## src/rtl/store_uart_monitor_pkg.sv

```systemverilog
// Shared constants and the UART byte-shifter state encoding for the store trace monitor.
package store_mon_pkg;

  localparam logic [7:0] SYNC_BYTE   = 8'hA5;
  localparam int         FRAME_BYTES = 7;

  typedef enum logic [1:0] {
    IDLE,
    START,
    DATA,
    STOP
  } tx_state_e;

endpackage

```

## src/rtl/store_uart_monitor_uart_tx_byte.sv

```systemverilog
// 8N1 byte shifter. A new byte may be accepted on the last cycle of a stop bit,
// so bytes inside a frame run back to back. tx is registered one cycle behind the state.
module uart_tx_byte
  import store_mon_pkg::*;
#(
  parameter int CLKS_PER_BIT = 4
) (
  input  logic       clk,
  input  logic       rst_n,
  input  logic       start,
  input  logic [7:0] data,
  output logic       ready,
  output logic       idle,
  output logic       tx
);

  localparam int CW = $clog2(CLKS_PER_BIT);

  tx_state_e     state_q, state_d;
  logic [CW-1:0] cnt_q, cnt_d;
  logic [2:0]    bit_q, bit_d;
  logic [7:0]    shift_q, shift_d;
  logic          tx_q, tx_d;
  logic          bit_end;

  assign bit_end = (cnt_q == CW'(CLKS_PER_BIT - 1));
  assign ready   = (state_q == IDLE) || ((state_q == STOP) && bit_end);
  assign idle    = (state_q == IDLE);
  assign tx      = tx_q;

  always_comb begin
    state_d = state_q;
    cnt_d   = cnt_q;
    bit_d   = bit_q;
    shift_d = shift_q;
    tx_d    = 1'b1;
    unique case (state_q)
      IDLE: begin
        if (start) begin
          shift_d = data;
          cnt_d   = '0;
          state_d = START;
        end
      end
      START: begin
        tx_d = 1'b0;
        if (bit_end) begin
          cnt_d   = '0;
          bit_d   = '0;
          state_d = DATA;
        end else begin
          cnt_d = cnt_q + CW'(1);
        end
      end
      DATA: begin
        tx_d = shift_q[0];
        if (bit_end) begin
          cnt_d   = '0;
          shift_d = shift_q >> 1;
          bit_d   = bit_q + 3'd1;
          if (bit_q == 3'd7) state_d = STOP;
        end else begin
          cnt_d = cnt_q + CW'(1);
        end
      end
      STOP: begin
        if (bit_end) begin
          cnt_d = '0;
          if (start) begin
            shift_d = data;
            state_d = START;
          end else begin
            state_d = IDLE;
          end
        end else begin
          cnt_d = cnt_q + CW'(1);
        end
      end
      default: state_d = IDLE;
    endcase
  end

  always_ff @(posedge clk) begin
    if (!rst_n) begin
      state_q <= IDLE;
      cnt_q   <= '0;
      bit_q   <= '0;
      tx_q    <= 1'b1;
    end else begin
      state_q <= state_d;
      cnt_q   <= cnt_d;
      bit_q   <= bit_d;
      tx_q    <= tx_d;
    end
  end

  always_ff @(posedge clk) begin
    shift_q <= shift_d;
  end

endmodule

```

## src/rtl/store_uart_monitor.sv

```systemverilog
// Captures flagged CPU stores into a FIFO and streams each {addr,data} pair
// as a 7-byte A5-led UART frame on tx.
module store_uart_monitor
  import store_mon_pkg::*;
#(
  parameter int CLKS_PER_BIT = 4,
  parameter int FIFO_DEPTH   = 8
) (
  input  logic                          clk,
  input  logic                          rst_n,
  input  logic                          wr_en,
  input  logic [15:0]                   addressSal,
  input  logic [31:0]                   sal,
  output logic                          tx,
  output logic                          busy,
  output logic                          overflow,
  output logic [$clog2(FIFO_DEPTH):0]   fifo_count
);

  localparam int PW = $clog2(FIFO_DEPTH);
  localparam int CW = PW + 1;

  logic [47:0]   mem_q [FIFO_DEPTH];
  logic [PW-1:0] wr_ptr_q, wr_ptr_d, rd_ptr_q, rd_ptr_d;
  logic [CW-1:0] count_q, count_d;
  logic          ovf_q, ovf_d;
  logic [2:0]    idx_q, idx_d;
  logic [47:0]   frame_q, frame_d;
  logic          full, push, pop, start, ready, idle;
  logic [7:0]    tx_byte;

  function automatic logic [7:0] frame_byte(input logic [47:0] f, input logic [2:0] i);
    case (i)
      3'd1:    return f[47:40];
      3'd2:    return f[39:32];
      3'd3:    return f[31:24];
      3'd4:    return f[23:16];
      3'd5:    return f[15:8];
      default: return f[7:0];
    endcase
  endfunction

  // idx_q == 0 means no frame in progress; otherwise it names the next byte to hand over.
  always_comb begin
    full     = (count_q == CW'(FIFO_DEPTH));
    pop      = idle && (idx_q == 3'd0) && (count_q != '0);
    push     = wr_en && (!full || pop);
    wr_ptr_d = push ? wr_ptr_q + PW'(1) : wr_ptr_q;
    rd_ptr_d = pop ? rd_ptr_q + PW'(1) : rd_ptr_q;
    count_d  = count_q + CW'(push) - CW'(pop);
    ovf_d    = ovf_q || (wr_en && full && !pop);
    frame_d  = frame_q;
    idx_d    = idx_q;
    start    = 1'b0;
    tx_byte  = SYNC_BYTE;
    if (pop) begin
      frame_d = mem_q[rd_ptr_q];
      start   = 1'b1;
      idx_d   = 3'd1;
    end else if (ready && (idx_q != 3'd0)) begin
      start   = 1'b1;
      tx_byte = frame_byte(frame_q, idx_q);
      idx_d   = (idx_q == 3'(FRAME_BYTES - 1)) ? 3'd0 : idx_q + 3'd1;
    end
  end

  always_ff @(posedge clk) begin
    if (!rst_n) begin
      wr_ptr_q <= '0;
      rd_ptr_q <= '0;
      count_q  <= '0;
      ovf_q    <= 1'b0;
      idx_q    <= '0;
    end else begin
      wr_ptr_q <= wr_ptr_d;
      rd_ptr_q <= rd_ptr_d;
      count_q  <= count_d;
      ovf_q    <= ovf_d;
      idx_q    <= idx_d;
    end
  end

  always_ff @(posedge clk) begin
    if (push) mem_q[wr_ptr_q] <= {addressSal, sal};
    frame_q <= frame_d;
  end

  uart_tx_byte #(
    .CLKS_PER_BIT(CLKS_PER_BIT)
  ) u_tx (
    .clk  (clk),
    .rst_n(rst_n),
    .start(start),
    .data (tx_byte),
    .ready(ready),
    .idle (idle),
    .tx   (tx)
  );

  assign busy       = !idle || (count_q != '0);
  assign overflow   = ovf_q;
  assign fifo_count = count_q;

endmodule

```

## config.mk

```make
export PLATFORM = ihp-sg13g2
export DESIGN_NAME = store_uart_monitor
export DESIGN_NICKNAME = d
export VERILOG_FILES = /design/src/rtl/store_uart_monitor_pkg.sv /design/src/rtl/store_uart_monitor_uart_tx_byte.sv /design/src/rtl/store_uart_monitor.sv
export SDC_FILE = /design/constraint.sdc
export NUM_CORES = 1
export LEC_CHECK = 0
export ABC_AREA = 1
export BUFFER_PORTS_ARGS = -buffer_cell sg13g2_buf_2
export CORE_MARGIN = 30
export CORE_UTILIZATION = 50
export DETAILED_ROUTE_END_ITERATION = 8
export PLACE_DENSITY = 0.69
export SLEW_MARGIN = 20
export SYNTH_ARGS = -nofsm -noshare
export SYNTH_HDL_FRONTEND = slang
export SYNTH_SLANG_ARGS = --single-unit
```

## constraint.sdc

```tcl
create_clock -name clk -period 3.2 [get_ports clk]
set_input_delay 0.48 -clock clk [delete_from_list [all_inputs] [get_ports clk]]
set_output_delay 0.48 -clock clk [all_outputs]
set_load 0.01 [all_outputs]
```

==> summary.txt, run 1 <==
Floorplan
  – Core box area: approximately 77000 um^2
  – DIE HEIGHT: 340 um
  – DIE WIDTH: 340 um
  – Die area: 115000 um^2
  – Tapcells: 0
  – I/O pins: 58
  – Starting density of the core: 50.7%
  – Site row count: 73

Global routing
  – Largest net degree at the start of global routing: 17
  – Vias in the first global route: 17900
  – Gr usage total: 8.64%
  – First-pass GRT wire length: 121000 um
  – Initial antenna violation count: 0
  – Remaining global-route overflow: 0

CTS
  – Max Buffers Root-to-Sink: 3
  – Later-pin clock latency in the skew report: 0.32 ns
  – Post-CTS Setup Inserts: 0
  – Root Buffer: buf_16
  – CTS Buf Count: 75
  – CTS HTree Levels: 4
  – Post-CTS Resized: 0
  – Cts hold-fix bufs: 0
  – Clock Sinks: between 400 and 500
  – Reg clk slew, reported paths: 0.03 ns
  – CTS tree: done

Setup path
  – Startpoint types: flop
  – Crit-path cells: nor3_2, nand2_2, nand2_2, nand2_2, nor2_2, nand2_1, buf_2, buf_1, buf_1, o21ai_1
  – CP max-delay cell: nand2_1
  – Crit path max-delay family: simple AND/OR/NAND/NOR gates
  – CP dominant cell by count: nand2_2
  – WS Path Type: reg -> reg
  – Reg2Reg Depth: 10
  – WP data required: 3.37 ns
  – Worst path arrival time: about 2.3 ns
  – WP buf/inv: 3
  – CP max stage delay: between 0.3 and 0.4 ns
  – Worst reg2reg endpoint: mem_q[5][10]
  – Crit Path Max Fanout: 8
  – Critical Path Sink Type: flop
  – Worst reg2reg setup slack: about 1.1 ns
  – R2r startpoint: idx_q[0]

Drt
  – Metal4 WL: ~2100 um
  – Initial drt markers: 832
  – Avg Vias per Cell: 5.81
  – Final wirelength: 77900 um
  – Metal3 Wirelength: between 30000 and 40000 um
  – Drt wl/cell: 25.9 um
  – Routed Antenna Nets: 0
  – DRC viols: 0
  – First drt pass iteration count: 5
  – DRT Metal2 WL: roughly 40000 um
  – Vias: 17500

Cells and area
  – Diode count: 0
  – Post-layout util: 60.1%
  – Most frequent cells in the layout: 476 x nand2_1, 475 x o21ai_1, 462 x dfrbpq_1, 462 x tiehi, 225 x buf_1
  – Commonest non-fill, non-tap cell in the layout: nand2_1
  – Fill cells: roughly 4100
  – P&R area growth vs syn: 18.4%
  – Share of layout cells above drive strength 1: 5.71%
  – Total Nets Final: about 3100

Outcome
  – Failing checks: max-fanout violations
  – Status: finished with violations

Placement
  – Dpl ws: approximately 1.1 ns
  – Routability cong.: 0.491
  – DP Wirelength: approximately 59000 um
  – Port Buffers: 57

Hold path
  – Hold path depth: 2
  – Hold Path Class: reg -> reg
  – Hold_sp: mem_q[5][12]
  – Worst Hold Endpoint: mem_q[5][12]

Timing
  – FMAX: ~0.47 GHz
  – Minimum hold slack: 0.283 ns
  – Pins over their fanout limit: 1
  – RSZ-0062 raised after global routing: no
  – Fin crit period: 2.14 ns
  – Clock Skew: 0.00982 ns
  – Max-slew violations: 0
  – Final period util: 66.8%
  – Slew headroom: 78.4%
  – Fin Setup TNS: 0 ns
  – Setup violators final: 0
  – Final hold vios: 0
  – Worst Slack Setup Final: 1.06 ns
  – Slew @ Worst Pin: roughly 0.54 ns

Synth
  – Seq cells post-synth: 462
  – Synth warnings: 1
  – Most used DFF post-synth: dfrbpq_1
  – Cells after Synth: 2359
  – Post-Synthesis Mean Instance Area: approximately 17 um^2
  – Synthesized cell area: 39100 um^2
  – Sequential fraction of the synthesis area: between 50% and 60%
  – Yosys cell types: 27

Pwr
  – Pwr dens: around 440 nW/um^2
  – Pleak: 2180 nW
  – VDD IR-drop max: 7540 uV

Flow run
  – Max cap viols: 0
per-layer routing:
| metal | up-vias | global-route usage [%] | share of wire [%] |
|---|---|---|---|
| Metal4 | 21 | 0.0801 | 2.7 |
| Metal2 | 8045 | 20.7 | 52 |
| Metal5 | - | 0.0674 | 0.26 |
| Metal1 | 9075 | - | - |
| Metal3 | 370 | 14.3 | 45 |
stage by stage:
stage	cell area [um^2]	instances	total power, W
after floorplan	42500	2820	0.0137
after global placement	42600	2931	0.0147
after detailed placement	42600	2931	0.0148
after CTS	46300	3013	0.0203
after global routing	46300	3013	0.0211
final	46300	3013	0.0203
logic make-up after synthesis:
| logic type | after synthesis | share of synthesized area, % |
|---|---|---|
| compound gates | 626 | 15.0 |
| xor+xnor | 3 | 0.111 |
| buf+inv | 319 | 7.25 |
| flops | 462 | 57.9 |
| other cells | 1 | 0.0186 |
| simple gates | 948 | 19.7 |
flip-flops by register name, indices dropped and copies added, names as in the netlist:
register	cells
u_tx.shift_q	8
fifo_count	4
frame_q	48
u_tx.tx	1
u_tx.cnt_q	2
mem_q	384
wr_ptr_q	3
u_tx.state_q	2
idx_q	3
overflow	1
rd_ptr_q	3
u_tx.bit_q	3
layout make-up:
| type | instances | area [um^2] | share of cell area, % |
|---|---|---|---|
| clock buffers | 81 | 3670 | 7.94 |
| clock inverters | 1 | 7.26 | 0.0157 |
| inverters | 140 | 777 | 1.68 |
| multi-input cells | 1577 | 13600 | 29.4 |
| flip-flops and latches | 462 | 22600 | 48.9 |
| tie cells | 462 | 3350 | 7.24 |
| repair buffers | 290 | 2220 | 4.80 |
power breakdown:
part,total [W],internal [W],switching (W)
registers,0.0110,0.0104,0.000677
clock network,0.00545,0.00367,0.00178
logic,0.00380,0.00144,0.00237
tightest hold or removal path, delay by kind of cell (launching register included):
| kind | cells | cell delay, ns |
|---|---|---|
| AND/OR/NAND/NOR | 1 | 0.04 |
| flip-flops | 1 | 0.17 |
| AO/OA/AOI/OAI | 1 | 0.04 |
synthesized netlist by cell type, types with 3 or more instances:
master | count | area, um^2
a21oi_1 | 85 | 771
a221oi_1 | 20 | 290
a22oi_1 | 44 | 477
buf_1 | 59 | 428
buf_2 | 62 | 562
buf_4 | 33 | 479
buf_8 | 25 | 590
dfrbpq_1 | 462 | 22600
inv_1 | 136 | 740
nand2_1 | 476 | 3450
nand2_2 | 9 | 98.0
nand2b_1 | 166 | 1510
nand3_1 | 217 | 1970
nand4_1 | 6 | 65.3
nor2_1 | 50 | 363
nor2_2 | 6 | 65.3
nor2b_1 | 3 | 27.2
nor3_1 | 11 | 99.8
o21ai_1 | 475 | 4310
xor2_1 | 3 | 43.5
worst max path at each step:
stage / from / slack (ns) / end / depth (start not counted)
finish: idx_q[0] / 1.06 / mem_q[5][10] / 10
CTS: idx_q[0] / 1.08 / mem_q[5][14] / 10
global route: idx_q[0] / 0.92 / mem_q[3][19] / 10
floorplan: wr_en / 1.90 / mem_q[3][10] / 8
global placement: idx_q[0] / 1.16 / mem_q[5][14] / 10
detailed placement: idx_q[0] / 1.11 / mem_q[5][14] / 10
(Power assumes the default switching activity.)
==> run 2, diff against run 1 <==
==> constraint.sdc (replaced) <==
create_clock -name clk -period 2 [get_ports clk]
set_input_delay 0.3 -clock clk [delete_from_list [all_inputs] [get_ports clk]]
set_output_delay 0.3 -clock clk [all_outputs]
set_load 0.01 [all_outputs]
==> run 2 against run 1 <==
The flow still finishes with violations (max-fanout violations); critical path type unchanged; design area up 1.5%; largest power group unchanged; sequential power up 60%; highest routed layer unchanged; die area unchanged; largest cell class unchanged; critical path depth down 1; sequential cell count unchanged; power up 61%; wire length up 0.83%; clock-buffer cell count unchanged; first-iteration DRC count down 6.0%.
==> summary.txt, run 2 (same netlist as run 1, synthesis figures left out) <==
Cells and area
  – Final Cell Area: 47000 um^2
  – Most flops, register: mem_q
  – Final Non-Filler Cells: 3052
  – Register area: 22600 um^2
  – Commonest non-fill, non-tap cell in the layout: nand2_1
  – Diode count: 0
  – Total Nets Final: about 3100
  – Largest regs: mem_q x384, frame_q x48, u_tx.shift_q x8
  – Fill cells: slightly above 4000
  – P&R area growth vs syn: 20.2%
  – Multi-input gate area: 13600 um^2
  – Most frequent cells in the layout: 476 x nand2_1, 475 x o21ai_1, 462 x dfrbpq_1, 462 x tiehi, 217 x nand3_1
  – Share of layout cells above drive strength 1: 7.54%
  – Max reg flops: 384
  – Post-layout util: just over 60%

Hold path
  – Hold_sp: wr_en
  – Worst Hold Endpoint: overflow
  – Hold path depth: 3
  – Hold Path Class: in -> reg

Pwr
  – Pleak: 2140 nW
  – Pwr dens: 695 nW/um^2
  – VDD IR-drop max: 21300 uV
  – Total power: 0.0326 W

Global routing
  – Metal2 Use GR: around a fifth
  – Grt Metal3 use: 14.9%
  – Initial antenna violation count: 0
  – Largest net degree at the start of global routing: 17
  – Metal4 usage: 0.164%
  – Remaining global-route overflow: 0
  – GR peak layer: Metal2
  – Gr usage total: 8.74%
  – Vias in the first global route: 18000
  – First-pass GRT wire length: between 100000 and 150000 um

Setup path
  – Worst reg2reg endpoint: mem_q[0][21]
  – Crit-path cells: nor3_2, nand2_2, nand2_2, nand2_2, nor3_2, nand2_1, buf_2, buf_1, o21ai_1
  – CP max-delay cell: nand2_1
  – Reg2Reg Depth: 9
  – WP buf/inv: 2
  – Worst reg2reg setup slack: 0.25 ns
  – WP data required: 2.18 ns
  – Critical Path Sink Type: flop
  – Worst path arrival time: 1.92 ns
  – R2r startpoint: idx_q[0]
  – Crit Path Max Fanout: 8
  – WS Path Type: reg -> reg
  – CP max stage delay: roughly 0.31 ns
  – Startpoint types: flop
  – CP dominant cell by count: nand2_2
  – Crit path max-delay family: simple AND/OR/NAND/NOR gates

Timing
  – Pins over their fanout limit: 1
  – Slew @ Worst Pin: 0.585 ns
  – Fin Setup TNS: 0 ns
  – Setup violators final: 0
  – Clock Skew: 0.00768 ns
  – Final period util: 87.3%
  – RSZ-0062 raised after global routing: no
  – Fin crit period: around 1.7 ns
  – Slew headroom: 76.7%
  – Final hold vios: 0
  – FMAX: 0.573 GHz
  – Max-slew violations: 0

Placement
  – DP Area: 43200 um^2
  – Routability cong.: 0.487
  – DP Wirelength: a little under 60000 um
  – Placed cells: 2965
  – Port Buffers: 57

Floorplan
  – DIE HEIGHT: 340 um
  – I/O pins: 58
  – Core box area: 77100 um^2
  – Die area: 115000 um^2
  – Site row count: 73
  – Starting density of the core: 50.7%
  – DIE WIDTH: between 300 and 400 um
  – Tapcells: 0

Drt
  – DRC viols: 0
  – Routed Antenna Nets: 0
  – Vias: 17600
  – Initial drt markers: between 700 and 800
  – Avg Vias per Cell: 5.77
  – First drt pass iteration count: 4
  – Drt wl/cell: ~26 um
  – Final wirelength: around 79000 um

CTS
  – Root Buffer: buf_16
  – CTS HTree Levels: 4
  – Clock Sinks: 462
  – Max Buffers Root-to-Sink: 3
  – Post-CTS Resized: 0
  – Later-pin clock latency in the skew report: 0.32 ns
  – Reg clk slew, reported paths: 0.02 ns
  – Cts hold-fix bufs: 0
  – CTS Buf Count: 75
  – CTS tree: done

Flow run
  – Max cap viols: 0

Outcome
  – Status: finished with violations
  – Failing checks: max-fanout violations
-- run 2: changes by cell type in the layout (fill, tap and decap cells not counted), sizes merged --
cell,delta
buf,+39
-- run 2: metal layers --
metal   up-vias  wire (um)
Metal1     9169          -
Metal2     8034      39400
Metal3      390      36700
Metal4       13       2390
Metal5        -        112
-- run 2: where the power goes --
group	total (W)	switching (W)	internal, W
registers	0.0176	0.00105	0.0166
clock network	0.00874	0.00285	0.00588
logic	0.00627	0.00382	0.00245
-- run 2: per-stage QoR --
stage / hold WS (ns) / setup slack [ns]
after floorplan: 0.265 / 0.793
after CTS: 0.155 / 0.119
after global placement: 0.275 / 0.257
final: 0.210 / 0.255
after global routing: 0.192 / 0.109
after detailed placement: 0.280 / 0.161
-- run 2: cell type report --
| type | count | area share, % |
|---|---|---|
| clock buffers | 81 | 7.82 |
| tie cells | 462 | 7.14 |
| multi-input cells | 1577 | 29.0 |
| clock inverters | 1 | 0.0154 |
| flip-flops and latches | 462 | 48.2 |
| inverters | 140 | 1.65 |
| repair buffers | 329 | 6.21 |
-- run 2: worst max path at each step --
stage | startpoint | to | slack (ns) | depth (start not counted)
final | idx_q[0] | mem_q[0][21] | 0.25 | 9
after detailed placement | idx_q[0] | mem_q[6][8] | 0.16 | 10
after global routing | idx_q[0] | mem_q[0][13] | 0.11 | 9
after CTS | idx_q[0] | mem_q[6][8] | 0.12 | 10
after global placement | idx_q[0] | mem_q[6][8] | 0.26 | 10
after floorplan | fifo_count[2] | u_tx.shift_q[4] | 0.79 | 12
-- run 2: worst register-to-register path, stage delays in order (launching register included) --
cell,delay [ns]
dfrbpq_1,0.23
nor3_2,0.19
nand2_2,0.09
nand2_2,0.05
nand2_2,0.09
nor3_2,0.11
nand2_1,0.31
buf_2,0.26
buf_1,0.18
o21ai_1,0.12
-- run 2: timing repair --
action                                 in CTS  in global routing
setup buffers                               0                  5
endpoints found under the hold margin       0                  0
setup endpoints to repair                   0                  6
==> run 3, diff against run 2 <==
--- a/config.mk
+++ b/config.mk
@@ -11,6 +11,7 @@
 export CORE_UTILIZATION = 50
 export DETAILED_ROUTE_END_ITERATION = 8
 export PLACE_DENSITY = 0.69
+export REMOVE_ABC_BUFFERS = 1
 export SLEW_MARGIN = 20
 export SYNTH_ARGS = -nofsm -noshare
 export SYNTH_HDL_FRONTEND = slang
==> run 3 against run 2 <==
The run still ends with max-fanout violations unresolved; via count rose by 0.58%; sequential power barely moved; clock-buffer cell count did not move; global-route usage fell by 0.061 points; clock power barely moved; worst setup slack got worse by 0.063 ns.
==> summary.txt, run 3 (same netlist as run 1, synthesis figures left out) <==
Pwr
  – VDD IR-drop max: 21900 uV
  – Total power: approximately 0.033 W
  – Pwr dens: approximately 700 nW/um^2
  – Pleak: 2170 nW

Timing
  – Setup violators final: 0
  – RSZ-0062 raised after global routing: no
  – Pins over their fanout limit: 1
  – Slew headroom: roughly 74%
  – Final period util: 90.4%
  – Max-slew violations: 0
  – FMAX: 0.553 GHz
  – Fin crit period: 1.81 ns
  – Clock Skew: 0.00753 ns
  – Final hold vios: 0
  – Slew @ Worst Pin: 0.640 ns

Floorplan
  – Starting density of the core: between 50% and 60%
  – Die area: 115000 um^2
  – Site row count: 73
  – DIE WIDTH: 340 um
  – Tapcells: 0
  – Core box area: 77100 um^2
  – DIE HEIGHT: 340 um
  – I/O pins: 58

Drt
  – DRC viols: 0
  – First drt pass iteration count: 5
  – Final wirelength: 78300 um
  – Drt wl/cell: 25.6 um
  – Avg Vias per Cell: 5.79
  – Vias: 17700
  – Initial drt markers: 972
  – Routed Antenna Nets: 0

Cells and area
  – Commonest non-fill, non-tap cell in the layout: nand2_1
  – Post-layout util: 60.7%
  – Most frequent cells in the layout: 476 x nand2_1, 475 x o21ai_1, 462 x dfrbpq_1, 462 x tiehi, 240 x buf_1
  – Final Cell Area: around 47000 um^2
  – Max reg flops: 384
  – Diode count: 0
  – Largest regs: mem_q x384, frame_q x48, u_tx.shift_q x8
  – P&R area growth vs syn: 19.7%
  – Final Non-Filler Cells: 3057
  – Most flops, register: mem_q
  – Share of layout cells above drive strength 1: 6.58%
  – Total Nets Final: around 3100

Setup path
  – Startpoint types: flop
  – Worst path arrival time: 1.99 ns
  – WP buf/inv: 4
  – Worst reg2reg endpoint: mem_q[4][7]
  – Worst setup path start: idx_q[0]
  – WS Path Type: reg -> reg
  – Reg2Reg Depth: 10
  – R2r startpoint: idx_q[0]
  – Crit Path Max Fanout: 8
  – Crit path max-delay family: simple AND/OR/NAND/NOR gates
  – Stages on worst setup path: 10
  – WP data required: 2.18 ns
  – Critical Path Sink Type: flop
  – CP max-delay cell: nand3_1
  – CP max stage delay: 0.45 ns
  – Crit path to: mem_q[4][7]
  – Worst reg2reg setup slack: 0.19 ns
  – CP dominant cell by count: nand2_2
  – Crit-path cells: nor3_2, nand2_2, nand2_2, nand2_2, inv_2, nand3_1, buf_8, buf_8, buf_2, o21ai_1

Placement
  – Port Buffers: 57
  – DP Area: 43100 um^2
  – DP Wirelength: 58600 um
  – Routability cong.: around 0.48
  – Placed cells: 2975

Global routing
  – First-pass GRT wire length: 121000 um
  – Gr usage total: just under 9%
  – Remaining global-route overflow: 0
  – Largest net degree at the start of global routing: 17
  – Vias in the first global route: 17700
  – Initial antenna violation count: 0

CTS
  – Reg clk slew, reported paths: about 0.030 ns
  – Root Buffer: buf_16
  – Post-CTS Setup Inserts: 0
  – Post-CTS Resized: 0
  – Cts hold-fix bufs: 0
  – Max Buffers Root-to-Sink: 3
  – CTS Buf Count: 75
  – CTS HTree Levels: 4
  – CTS tree: done
  – Later-pin clock latency in the skew report: ~0.32 ns
  – Clock Sinks: 462

Hold path
  – Hold Path Class: in -> reg
  – Hold_sp: wr_en

Flow run
  – Max cap viols: 0

Outcome
  – Status: finished with violations
  – Failing checks: max-fanout violations
run 3: worst min-delay path by stage:
stage,to,slack [ns],depth (start not counted)
detailed placement,mem_q[1][25],0.28,2
global placement,mem_q[4][35],0.27,2
CTS,overflow,0.18,3
finish,overflow,0.22,3
floorplan,mem_q[0][0],0.27,2
global route,wr_ptr_q[1],0.20,3
run 3: final cells by class:
cell class	count	area [um^2]
Clock inverter	1	7.26
Clock buffer	81	3670
Timing Repair Buffer	334	2740
Multi-Input combinational cell	1577	13600
Inverter	140	777
Fill cell	3945	30300
Tie cell	462	3350
Sequential cell	462	22600
run 3: stage by stage:
| stage | worst slack (ns) | hold slack, ns | setup TNS, ns |
|---|---|---|---|
| finish | 0.192 | 0.222 | 0 |
| global route | 0.0208 | 0.197 | 0 |
| CTS | 0.150 | 0.184 | 0 |
| detailed placement | 0.174 | 0.279 | 0 |
| global placement | 0.201 | 0.274 | 0 |
| floorplan | -1.68 | 0.266 | -338.35 |
run 3: where the power goes:
group          total, W  switching, W  internal (W)
Clock           0.00874       0.00286       0.00588
Sequential       0.0176       0.00103        0.0166
Combinational   0.00622       0.00382       0.00240
run 3: worst reg2reg max path, stage by stage, from the launching register on:
cell,delay (ns)
dfrbpq_1,0.22
nor3_2,0.18
nand2_2,0.09
nand2_2,0.05
nand2_2,0.09
inv_2,0.06
nand3_1,0.45
buf_8,0.23
buf_8,0.10
buf_2,0.12
o21ai_1,0.10
run 3: layer usage:
layer,up-vias,GRT usage (%),wire length [um]
Metal2,8138,21.2,41000
Metal4,0,0.135,2670
Metal3,394,14.1,34600
Metal5,-,0,0
Metal1,9176,-,-
